$ cat config.mk
export PLATFORM = ihp-sg13g2
export DESIGN_NAME = gpr_file_sb
export DESIGN_NICKNAME = d
export VERILOG_FILES = /design/src/rtl/gpr_file_sb.sv
export SDC_FILE = /design/constraint.sdc
export NUM_CORES = 1
export LEC_CHECK = 0
export ABC_AREA = 0
export ABC_CLOCK_PERIOD_IN_PS = 3800
export BUFFER_PORTS_ARGS = -buffer_cell sg13g2_buf_1
export CORE_ASPECT_RATIO = 0.6
export CORE_UTILIZATION = 30
export CTS_CLUSTER_SIZE = 6
export DETAILED_ROUTE_END_ITERATION = 8
export PLACE_DENSITY = 0.44
export SYNTH_ARGS = -nofsm -noshare
export SYNTH_HDL_FRONTEND = slang
export SYNTH_SLANG_ARGS = --single-unit
$ cat constraint.sdc
create_clock -name clk -period 3.8 [get_ports clk]
set_input_delay 0.38 -clock clk [delete_from_list [all_inputs] [get_ports clk]]
set_output_delay 0.38 -clock clk [all_outputs]
set_load 0.01 [all_outputs]
$ cat src/rtl/gpr_file_sb.sv
// Register file with per-register busy (scoreboard) bits, two read ports and writeback bypass.
// Reads are zero-cycle combinational; writes, issues and busy_count update on the rising clk edge.
// No backpressure inputs; stall is advisory, the OR of the two read-port busy flags.
module gpr_file_sb #(
   parameter int DATA_W   = 16,
   parameter int ADDR_W   = 3,
   parameter int ZERO_REG = 0
) (
   input  logic              clk,
   input  logic              rst_n,
   input  logic              reg_write_en,
   input  logic [ADDR_W-1:0] reg_write_dest,
   input  logic [DATA_W-1:0] reg_write_data,
   input  logic              reg_issue_en,
   input  logic [ADDR_W-1:0] reg_issue_dest,
   input  logic [ADDR_W-1:0] reg_read_addr_1,
   output logic [DATA_W-1:0] reg_read_data_1,
   output logic              reg_read_busy_1,
   input  logic [ADDR_W-1:0] reg_read_addr_2,
   output logic [DATA_W-1:0] reg_read_data_2,
   output logic              reg_read_busy_2,
   output logic              stall,
   output logic [ADDR_W:0]   busy_count
);

   localparam int DEPTH = 1 << ADDR_W;

   logic [DATA_W-1:0] regs [DEPTH];
   logic [DEPTH-1:0]  busy_q;
   logic [DEPTH-1:0]  busy_d;
   logic [ADDR_W:0]   count_d;
   logic              wr_ok;
   logic              iss_ok;

   logic [ADDR_W-1:0] rd_addr [2];
   logic [DATA_W-1:0] rd_data [2];
   logic              rd_busy [2];

   // Index 0 is immune to writes and issues when it is the hardwired zero register.
   always_comb begin
      wr_ok  = reg_write_en;
      iss_ok = reg_issue_en;
      if (ZERO_REG != 0) begin
         if (reg_write_dest == '0) wr_ok  = 1'b0;
         if (reg_issue_dest == '0) iss_ok = 1'b0;
      end
   end

   // Next busy vector: writeback clears, issue sets afterwards so issue wins on the same index.
   always_comb begin
      busy_d = busy_q;
      if (wr_ok)  busy_d[reg_write_dest] = 1'b0;
      if (iss_ok) busy_d[reg_issue_dest] = 1'b1;
   end

   // Population count of the next busy vector, so the registered count tracks the bits exactly.
   always_comb begin
      count_d = '0;
      for (int i = 0; i < DEPTH; i++) begin
         count_d = count_d + (ADDR_W+1)'(busy_d[i]);
      end
   end

   // Register data storage; cleared asynchronously, written on accepted writeback.
   always_ff @(posedge clk or negedge rst_n) begin
      if (!rst_n) begin
         for (int i = 0; i < DEPTH; i++) begin
            regs[i] <= '0;
         end
      end else if (wr_ok) begin
         regs[reg_write_dest] <= reg_write_data;
      end
   end

   // Busy bits and their registered population count.
   always_ff @(posedge clk or negedge rst_n) begin
      if (!rst_n) begin
         busy_q     <= '0;
         busy_count <= '0;
      end else begin
         busy_q     <= busy_d;
         busy_count <= count_d;
      end
   end

   assign rd_addr[0] = reg_read_addr_1;
   assign rd_addr[1] = reg_read_addr_2;

   // Per-port read: zero register, then writeback bypass, then stored state; all forced low in reset.
   for (genvar p = 0; p < 2; p++) begin : g_rd
      always_comb begin
         rd_data[p] = regs[rd_addr[p]];
         rd_busy[p] = busy_q[rd_addr[p]];
         if (!rst_n) begin
            rd_data[p] = '0;
            rd_busy[p] = 1'b0;
         end else if ((ZERO_REG != 0) && (rd_addr[p] == '0)) begin
            rd_data[p] = '0;
            rd_busy[p] = 1'b0;
         end else if (wr_ok && (reg_write_dest == rd_addr[p])) begin
            rd_data[p] = reg_write_data;
            rd_busy[p] = iss_ok && (reg_issue_dest == rd_addr[p]);
         end
      end
   end

   assign reg_read_data_1 = rd_data[0];
   assign reg_read_busy_1 = rd_busy[0];
   assign reg_read_data_2 = rd_data[1];
   assign reg_read_busy_2 = rd_busy[1];
   assign stall           = rd_busy[0] | rd_busy[1];

endmodule

==> results of run 1 <==
worst paths after layout:
check	startpoint	endpoint	slack (ns)	cells after the start
worst min-delay path	regs[112]	regs[112]	0.33	1
worst max register to register	busy_q[1]	busy_count[2]	1.76	8
max in group asynchronous	rst_n	regs[93]	2.34	5
worst min register to register	regs[112]	regs[112]	0.33	1
min in group asynchronous	rst_n	busy_q[4]	0.66	2
worst max-delay path	reg_read_addr_2[1]	reg_read_data_2[3]	1.15	8
final cells by class:
type / count / share of cell area (%)
Clock inverter: 12 / 0.350
Inverter: 11 / 0.369
Multi-Input combinational cell: 532 / 43.8
Clock buffer: 49 / 11.9
Timing Repair Buffer: 177 / 6.89
Sequential cell: 140 / 36.7
kinds of logic (layout without fill, tap and decap cells):
logic type | count (synthesis) | after routing | synth area share (%)
AO/OA/AOI/OAI | 121 | 121 | 7.46
XOR/XNOR | 15 | 15 | 1.36
AND/OR/NAND/NOR | 197 | 197 | 11.2
buffers and inverters | 104 | 249 | 5.92
multiplexers | 199 | 199 | 31.1
flip-flops | 140 | 140 | 42.9
through the flow:
stage          std cells  util [%]  cell area [sq um]  hold WS, ns
3_5_place_dp         860      31.7              16400        0.322
6_report             921      36.1              18700        0.325
4_1_cts              921      36.1              18700        0.303
3_3_place_gp         860      31.7              16400        0.322
5_1_grt              921      36.1              18700        0.280
2_1_floorplan        776         -              16000        0.308
per-layer routing:
metal	vias up	routed length, um
Metal4	0	155
Metal3	32	20600
Metal5	-	0
Metal1	3284	-
Metal2	3035	16900
cell usage after synthesis, drive strengths merged, types with 8 or more instances:
| cell type | n | share of area [%] |
|---|---|---|
| nor2b | 37 | 2.1 |
| mux2 | 131 | 15 |
| a221oi | 8 | 0.73 |
| nor2 | 48 | 2.2 |
| dfrbpq | 140 | 43 |
| buf | 93 | 5.5 |
| a21oi | 80 | 4.6 |
| nand4 | 12 | 0.82 |
| o21ai | 21 | 1.2 |
| and2 | 39 | 2.2 |
| nand2 | 17 | 0.80 |
| xnor2 | 14 | 1.3 |
| mux4 | 68 | 16 |
| nand3 | 14 | 0.80 |
| inv | 11 | 0.43 |
registers in the layout, summed over array words and instances, names as in the netlist:
| signal | flops |
|---|---|
| regs | 128 |
| busy_q | 8 |
| busy_count | 4 |
power by group through the flow:
stage	clock [uW]	sequential, uW	combinational [uW]
6_report	2530	2570	924
5_1_grt	2620	2610	1020
4_1_cts	2540	2570	934
3_5_place_dp	0	2580	930
3_3_place_gp	0	2590	934
2_1_floorplan	0	2520	743
==> results.sh, run 1 <==
export IMPL_setup_viol=0
export IMPL_final_net_count=943
export IMPL_fin_total_pwr_uw=6030
export IMPL_clkSinkCount=140
export IMPL_drv_fanout=1
export IMPL_tns_ns=0
export IMPL_swShare_pct=20.5
export IMPL_clock_root_buffer="buf_16"
export IMPL_max_stage_delay_ns=0.62
export IMPL_final_cell_mix="buf_1, dfrbpq_1, mux2_1, a21oi_1, mux4_1"
export IMPL_power_switching_uw=1240
export IMPL_insertedDiodeCount=0
export IMPL_relSlewSlack_pct=69.8
export IMPL_postCtsHoldBufs=0
export IMPL_synthCells=776
export IMPL_netlist_area_sq_um=16000
export IMPL_antenna_found_initial=0
export IMPL_drt_iter0_markers=276
export IMPL_yosysSeqAreaShare_pct=42.9
export IMPL_gp_congestion=0.471
export IMPL_gr_total_overflow=0
export IMPL_seq_area_sq_um=6860
export IMPL_h_tree_depth=5
export IMPL_crit_arrival_ns=2.27
export IMPL_die_h_um=214
export IMPL_violations="fanout limit"
export IMPL_die_area_sq_um=71200
export IMPL_p_clk_share_pct=42.0
export IMPL_hp_class="reg2reg"
export IMPL_syn_nets=808
export IMPL_fmax_ghz=0.378
export IMPL_postCtsSetupRepairBufs=0
export IMPL_period_share_pct=69.6
export IMPL_rows=46
export IMPL_layout_setup_ws_ns=1.15
export IMPL_hold_viol_final=0
export IMPL_wl_per_cell_um=40.8
export IMPL_clock_latency_ns=0.30
export IMPL_maxSlewViolCount=0
export IMPL_drive_above_1_share_pct=7.17
export IMPL_crit_family="buffers and inverters"
export IMPL_pre_cts_slack_ns=1.09
export IMPL_p_seq_share_pct=42.6
export IMPL_critPathSlowestCell="nand4_1"
export IMPL_crit_path_start_kind="input port"
export IMPL_multi_input_area_sq_um=8170
export IMPL_place_hpwl_mm=28.6
export IMPL_grtUsagemetal2_pct=14.2
export IMPL_ys_warnings_count=1
export IMPL_initial_core_util_pct=30.9
export IMPL_viasPerCell=6.90
export IMPL_fp_dieW_um=333
export IMPL_cts_resized=0
export IMPL_critPathBufInv=4
export IMPL_grt_pass1_vias=7209
export IMPL_num_vias=6351
export IMPL_synth_area_per_cell_sq_um=20.6
export IMPL_wirelength_mm=37.6
export IMPL_tightestPinTransition_ns=0.757
export IMPL_busiest_layer="Metal2"
export IMPL_crit_type="in2out"
export IMPL_grt_max_degree=17
export IMPL_power_frac_comb_pct=15.3
export IMPL_ys_seq_elements=140
export IMPL_p_int_uw=4790
export IMPL_cts_buffer_depth=3
export IMPL_tapCellCount=0
export IMPL_metal4_usage_pct=0
export IMPL_area_growth_pct=16.9
export IMPL_fill_cells=3236
export IMPL_rsz0062_at_grt="false"
export IMPL_ir_drop_uv=2450
export IMPL_worstPathCellList="buf_1, xnor2_1, nand4_1, buf_1, buf_1, a21oi_1, and2_1, buf_1"
export IMPL_ant_nets=0
export IMPL_worstSetupEndpointType="primary output"
export IMPL_portBuffers=70
export IMPL_grtUsagemetal3_pct=13.9
export IMPL_drc=0
export IMPL_clk_pin_slew_ns=0.02
export IMPL_grt_use_total_pct=7.06
export IMPL_cts_tree="built"
export IMPL_num_io_pins=71
export IMPL_status="finished, violations left"
export IMPL_numCtsBuffers=49
export IMPL_drv_cap=0
export IMPL_coreArea_sq_um=51700
export IMPL_grt_pass1_wl_mm=56.1
export IMPL_ys_types=39
export IMPL_layout_commonest_cell="buf_1"
export IMPL_p_leak_uw=2.20
export IMPL_synthFlopType="dfrbpq_1"
export IMPL_fin_crit_ns=2.65
export IMPL_crit_fanout=8
export IMPL_crit_required_ns=3.42
export IMPL_dr_pass1_iters=4
export IMPL_finClkSkew_ns=0.0168
export IMPL_p_per_area_nw_per_um2=323
export IMPL_critical_path_most_common_cell="buf_1"
(Power assumes the default switching activity.)
==> run 2, diff against run 1 <==
Settings changed: ABC_CLOCK_PERIOD_IN_PS 3800 to 2700.
Clock period 3.8 ns to 2.7 ns, I/O delays scaled along.
==> results.sh, run 2 (same netlist as run 1, synthesis figures left out) <==
export IMPL_fp_dieW_um=333
export IMPL_period_share_pct=84.4
export IMPL_violations="fanout limit"
export IMPL_h_tree_depth=5
export IMPL_fill_cells=3171
export IMPL_gr_total_overflow=0
export IMPL_coreArea_sq_um=51700
export IMPL_drv_fanout=1
export IMPL_crit_path_start_kind="input port"
export IMPL_dr_pass1_iters=4
export IMPL_tightestPinTransition_ns=0.616
export IMPL_place_area_sq_um=16500
export IMPL_cts_tree="built"
export IMPL_top_register="regs"
export IMPL_fmax_ghz=0.439
export IMPL_hold_viol_final=0
export IMPL_final_net_count=957
export IMPL_crit_required_ns=2.85
export IMPL_num_vias=6332
export IMPL_setup_viol=0
export IMPL_die_h_um=214
export IMPL_final_cell_mix="buf_1, dfrbpq_1, mux2_1, a21oi_1, mux4_1"
export IMPL_status="finished, violations left"
export IMPL_p_per_area_nw_per_um2=451
export IMPL_worstPathCellList="buf_1, nand2b_2, o21ai_1, xnor2_1, or2_1, a22oi_1, o21ai_1, a221oi_1, a21o_1, nand4_1"
export IMPL_clk_pin_slew_ns=0.02
export IMPL_max_stage_delay_ns=0.34
export IMPL_crit_fanout=8
export IMPL_finClkSkew_ns=0.00290
export IMPL_postCtsHoldBufs=0
export IMPL_wl_metal2_mm=17.3
export IMPL_relSlewSlack_pct=75.4
export IMPL_tapCellCount=0
export IMPL_crit_type="in2reg"
export IMPL_antenna_found_initial=0
export IMPL_numCtsBuffers=49
export IMPL_viasPerCell=6.77
export IMPL_tns_ns=0
export IMPL_drt_iter0_markers=179
export IMPL_die_area_sq_um=71200
export IMPL_fin_total_pwr_uw=8490
export IMPL_hp_class="in2reg"
export IMPL_layout_cells_non_filler=935
export IMPL_critPathSlowestCell="a221oi_1"
export IMPL_postCtsSetupRepairBufs=0
export IMPL_layout_commonest_cell="buf_1"
export IMPL_drive_above_1_share_pct=8.24
export IMPL_crit_arrival_ns=2.43
export IMPL_maxSlewViolCount=0
export IMPL_gp_congestion=0.476
export IMPL_num_io_pins=71
export IMPL_rows=46
export IMPL_clock_latency_ns=0.28
export IMPL_p_leak_uw=2.20
export IMPL_critPathBufInv=1
export IMPL_fin_area_sq_um=18800
export IMPL_crit_family="compound AO/OA/AOI/OAI gates"
export IMPL_ir_drop_uv=5810
export IMPL_cts_buffer_depth=3
export IMPL_clock_root_buffer="buf_16"
export IMPL_area_growth_pct=17.7
export IMPL_drc=0
export IMPL_grt_use_total_pct=7.00
export IMPL_reg_largest_list="regs (128), busy_q (8), busy_count (4)"
export IMPL_largest_register_ffs=128
export IMPL_metal4_length_um=63
export IMPL_wirelength_mm=37.8
export IMPL_wl_per_cell_um=40.4
export IMPL_hold_path_cell_count=2
export IMPL_ant_nets=0
export IMPL_critical_path_most_common_cell="o21ai_1"
export IMPL_portBuffers=70
export IMPL_hold_ws_ns=0.207
export IMPL_place_hpwl_mm=28.9
export IMPL_initial_core_util_pct=30.9
export IMPL_drv_cap=0
export IMPL_grt_pass1_vias=7056
export IMPL_clkSinkCount=140
export IMPL_fin_crit_ns=2.28
export IMPL_grt_max_degree=17
export IMPL_dp_cells=874
export IMPL_worstSetupEndpointType="flop"
export IMPL_rsz0062_at_grt="false"
export IMPL_cts_resized=0
export IMPL_wl_metal3_mm=20.4
export IMPL_crit_cells=10
export IMPL_reg2reg_depth=8
export IMPL_grt_pass1_wl_mm=55.4
export IMPL_insertedDiodeCount=0
[run 2: per-layer routing]
layer	up-vias	share of wire, %	global-route usage (%)
Metal1	3311	-	-
Metal2	2999	46	14.2
Metal3	22	54	13.7
Metal4	0	0.17	0
Metal5	-	0	0
[run 2: final timing paths]
| check | startpoint | to | slack, ns |
|---|---|---|---|
| setup / recovery | reg_write_dest[0] | busy_count[2] | 0.42 |
| hold / removal | reg_write_data[15] | regs[15] | 0.21 |
| setup reg to reg | busy_q[1] | busy_count[2] | 0.62 |
| hold reg to reg | regs[55] | regs[55] | 0.33 |
| max in group asynchronous | rst_n | regs[78] | 1.46 |
| min in group asynchronous | rst_n | regs[33] | 0.34 |
[run 2: worst register-to-register path, stage delays in order (launching register included)]
cell and delay [ns]:
dfrbpq_1 0.24, o21ai_1 0.21, xnor2_1 0.22, or2_1 0.20, a22oi_1 0.29, o21ai_1 0.15
a221oi_1 0.34, a21o_1 0.20, nand4_1 0.09
[run 2: per-stage QoR]
step / utilization (%) / setup WS [ns]
2_1_floorplan: - / 0.790
3_3_place_gp: 31.9 / 0.237
3_5_place_dp: 31.9 / 0.186
4_1_cts: 36.3 / 0.514
5_1_grt: 36.3 / 0.283
6_report: 36.3 / 0.422
[run 2: layout make-up]
cell class              instances  area, sq um  share of cell area, %
repair buffers                191         1410                   7.52
multi-input cells             532         8170                   43.5
inverters                      11         68.9                  0.367
clock buffers                  49         2220                   11.8
flip-flops and latches        140         6860                   36.5
clock inverters                12         65.3                  0.347
[run 2: report_power, final]
part	switching, uW	internal [uW]
logic	598	723
registers	219	3390
clock network	920	2640
total	1740	6750
==> run 3, diff against run 2 <==
Settings changed: ABC_CLOCK_PERIOD_IN_PS 2700 to 2100.
Clock period 2.7 ns to 2.1 ns, I/O delays scaled along.
==> results.sh, run 3 (same netlist as run 1, synthesis figures left out) <==
export IMPL_viasPerCell=6.62
export IMPL_gp_congestion=0.472
export IMPL_crit_end="reg_read_data_1[7]"
export IMPL_insertedDiodeCount=0
export IMPL_top_layer="Metal5"
export IMPL_final_net_count=1001
export IMPL_ir_drop_uv=3870
export IMPL_cts_resized=0
export IMPL_period_share_pct=88.2
export IMPL_portBuffers=70
export IMPL_ant_nets=0
export IMPL_grt_max_degree=17
export IMPL_pre_cts_slack_ns=0.00505
export IMPL_hp_class="in2reg"
export IMPL_violations="fanout limit"
export IMPL_top_register="regs"
export IMPL_gr_total_overflow=0
export IMPL_rows=46
export IMPL_wirelength_mm=37.7
export IMPL_critPathBufInv=3
export IMPL_status="finished, violations left"
export IMPL_tns_ns=0
export IMPL_finClkSkew_ns=0.00486
export IMPL_area_growth_pct=20.5
export IMPL_postCtsSetupRepairBufs=0
export IMPL_coreArea_sq_um=51700
export IMPL_p_leak_uw=2.18
export IMPL_swShare_pct=20.5
export IMPL_p_seq_share_pct=42.2
export IMPL_drive_above_1_share_pct=10.1
export IMPL_cts_buffer_depth=3
export IMPL_worstSetupEndpointType="primary output"
export IMPL_tightestPinTransition_ns=0.485
export IMPL_initial_core_util_pct=30.9
export IMPL_h_tree_depth=5
export IMPL_max_stage_delay_ns=0.39
export IMPL_wl_per_cell_um=38.5
export IMPL_reg2reg_depth=10
export IMPL_worstReg2RegStart="busy_q[0]"
export IMPL_crit_cells=8
export IMPL_place_hpwl_mm=29.2
export IMPL_crit_type="in2out"
export IMPL_fin_crit_ns=1.85
export IMPL_clock_root_buffer="buf_16"
export IMPL_crit_path_start_kind="input port"
export IMPL_setup_viol=0
export IMPL_crit_fanout=7
export IMPL_drv_fanout=1
export IMPL_power_switching_uw=2250
export IMPL_fill_cells=3178
export IMPL_drt_iter0_markers=192
export IMPL_fmax_ghz=0.540
export IMPL_grt_pass1_vias=7312
export IMPL_hold_viol_final=0
export IMPL_seq_area_sq_um=6860
export IMPL_reg_largest_list="regs (128), busy_q (8), busy_count (4)"
export IMPL_num_vias=6483
export IMPL_p_per_area_nw_per_um2=570
export IMPL_num_io_pins=71
export IMPL_worstPathCellList="buf_1, buf_1, mux4_1, nor2b_1, a21oi_1, a21oi_1, and2_1, buf_1"
export IMPL_final_cell_mix="buf_1, dfrbpq_1, mux2_1, a21oi_1, mux4_1"
export IMPL_metal4_length_um=131
export IMPL_die_area_sq_um=71200
export IMPL_critPathSlowestCell="buf_1"
export IMPL_layout_commonest_cell="buf_1"
export IMPL_tapCellCount=0
export IMPL_fp_dieW_um=333
export IMPL_crit_start="reg_read_addr_1[2]"
export IMPL_wl_metal2_mm=16.7
export IMPL_largest_register_ffs=128
export IMPL_power_frac_comb_pct=15.9
export IMPL_clkSinkCount=140
export IMPL_wl_metal3_mm=20.9
export IMPL_layout_setup_ws_ns=0.248
export IMPL_multi_input_area_sq_um=8170
export IMPL_postCtsHoldBufs=0
export IMPL_drv_cap=0
export IMPL_drc=0
export IMPL_p_int_uw=8710
export IMPL_crit_family="buffers and inverters"
export IMPL_numCtsBuffers=49
export IMPL_maxSlewViolCount=0
export IMPL_dr_pass1_iters=4
export IMPL_rrSetupSlack_ns=0.26
export IMPL_crit_arrival_ns=1.64
export IMPL_critical_path_most_common_cell="buf_1"
export IMPL_clock_latency_ns=0.29
export IMPL_rsz0062_at_grt="false"
export IMPL_cts_tree="built"
export IMPL_hold_ws_ns=0.136
export IMPL_grt_use_total_pct=7.10
export IMPL_clk_pin_slew_ns=0.02
export IMPL_p_clk_share_pct=41.9
export IMPL_antenna_found_initial=0
export IMPL_fin_util_pct=37.2
export IMPL_relSlewSlack_pct=80.7
export IMPL_die_h_um=214
export IMPL_crit_required_ns=1.89
export IMPL_rr_endpoint="busy_count[2]"
export IMPL_grt_pass1_wl_mm=56.5
==> run 3: stage by stage <==
step	instances	total power, uW	cell area (sq um)
6_report	979	11000	19300
4_1_cts	979	11000	19300
3_5_place_dp	918	6400	17000
5_1_grt	979	11400	19300
3_3_place_gp	918	6420	17000
2_1_floorplan	776	5900	16000
==> run 3: worst min-delay path by stage <==
stage / start / slack (ns) / depth (start not counted) / to
after global placement: regs[87] / 0.32 / 1 / regs[87]
after CTS: reg_write_data[13] / 0.09 / 2 / regs[77]
after global routing: reg_write_data[13] / 0.10 / 2 / regs[93]
after floorplan: rst_n / 0.31 / 0 / busy_count[0]
after detailed placement: regs[90] / 0.32 / 1 / regs[90]
final: reg_write_data[13] / 0.14 / 2 / regs[93]
==> run 3: layout make-up <==
type | instances | area share [%]
repair buffers | 235 | 9.68
flip-flops and latches | 140 | 35.6
multi-input cells | 532 | 42.5
inverters | 11 | 0.358
clock buffers | 49 | 11.5
clock inverters | 12 | 0.339
==> run 3: worst register-to-register path, delay by kind of cell, from the launching register on <==
family | cells | stage delay [ns]
AOI/OAI and AO/OA | 6 | 1.08
buffers and inverters | 2 | 0.24
and+or+nand+nor | 2 | 0.19
DFF | 1 | 0.20
==> run 3: layer usage <==
layer   global-route usage (%)  up-vias
Metal5                       0        -
Metal4                       0        3
Metal3                    14.3       31
Metal2                    13.9     3041
Metal1                       -     3408
==> run 3: power groups by stage <==
stage	Clock [uW]	Combinational, uW	Sequential [uW]
3_5_place_dp	0	1750	4650
5_1_grt	4760	1920	4690
2_1_floorplan	0	1340	4560
4_1_cts	4620	1760	4640
3_3_place_gp	0	1760	4660
6_report	4590	1740	4630
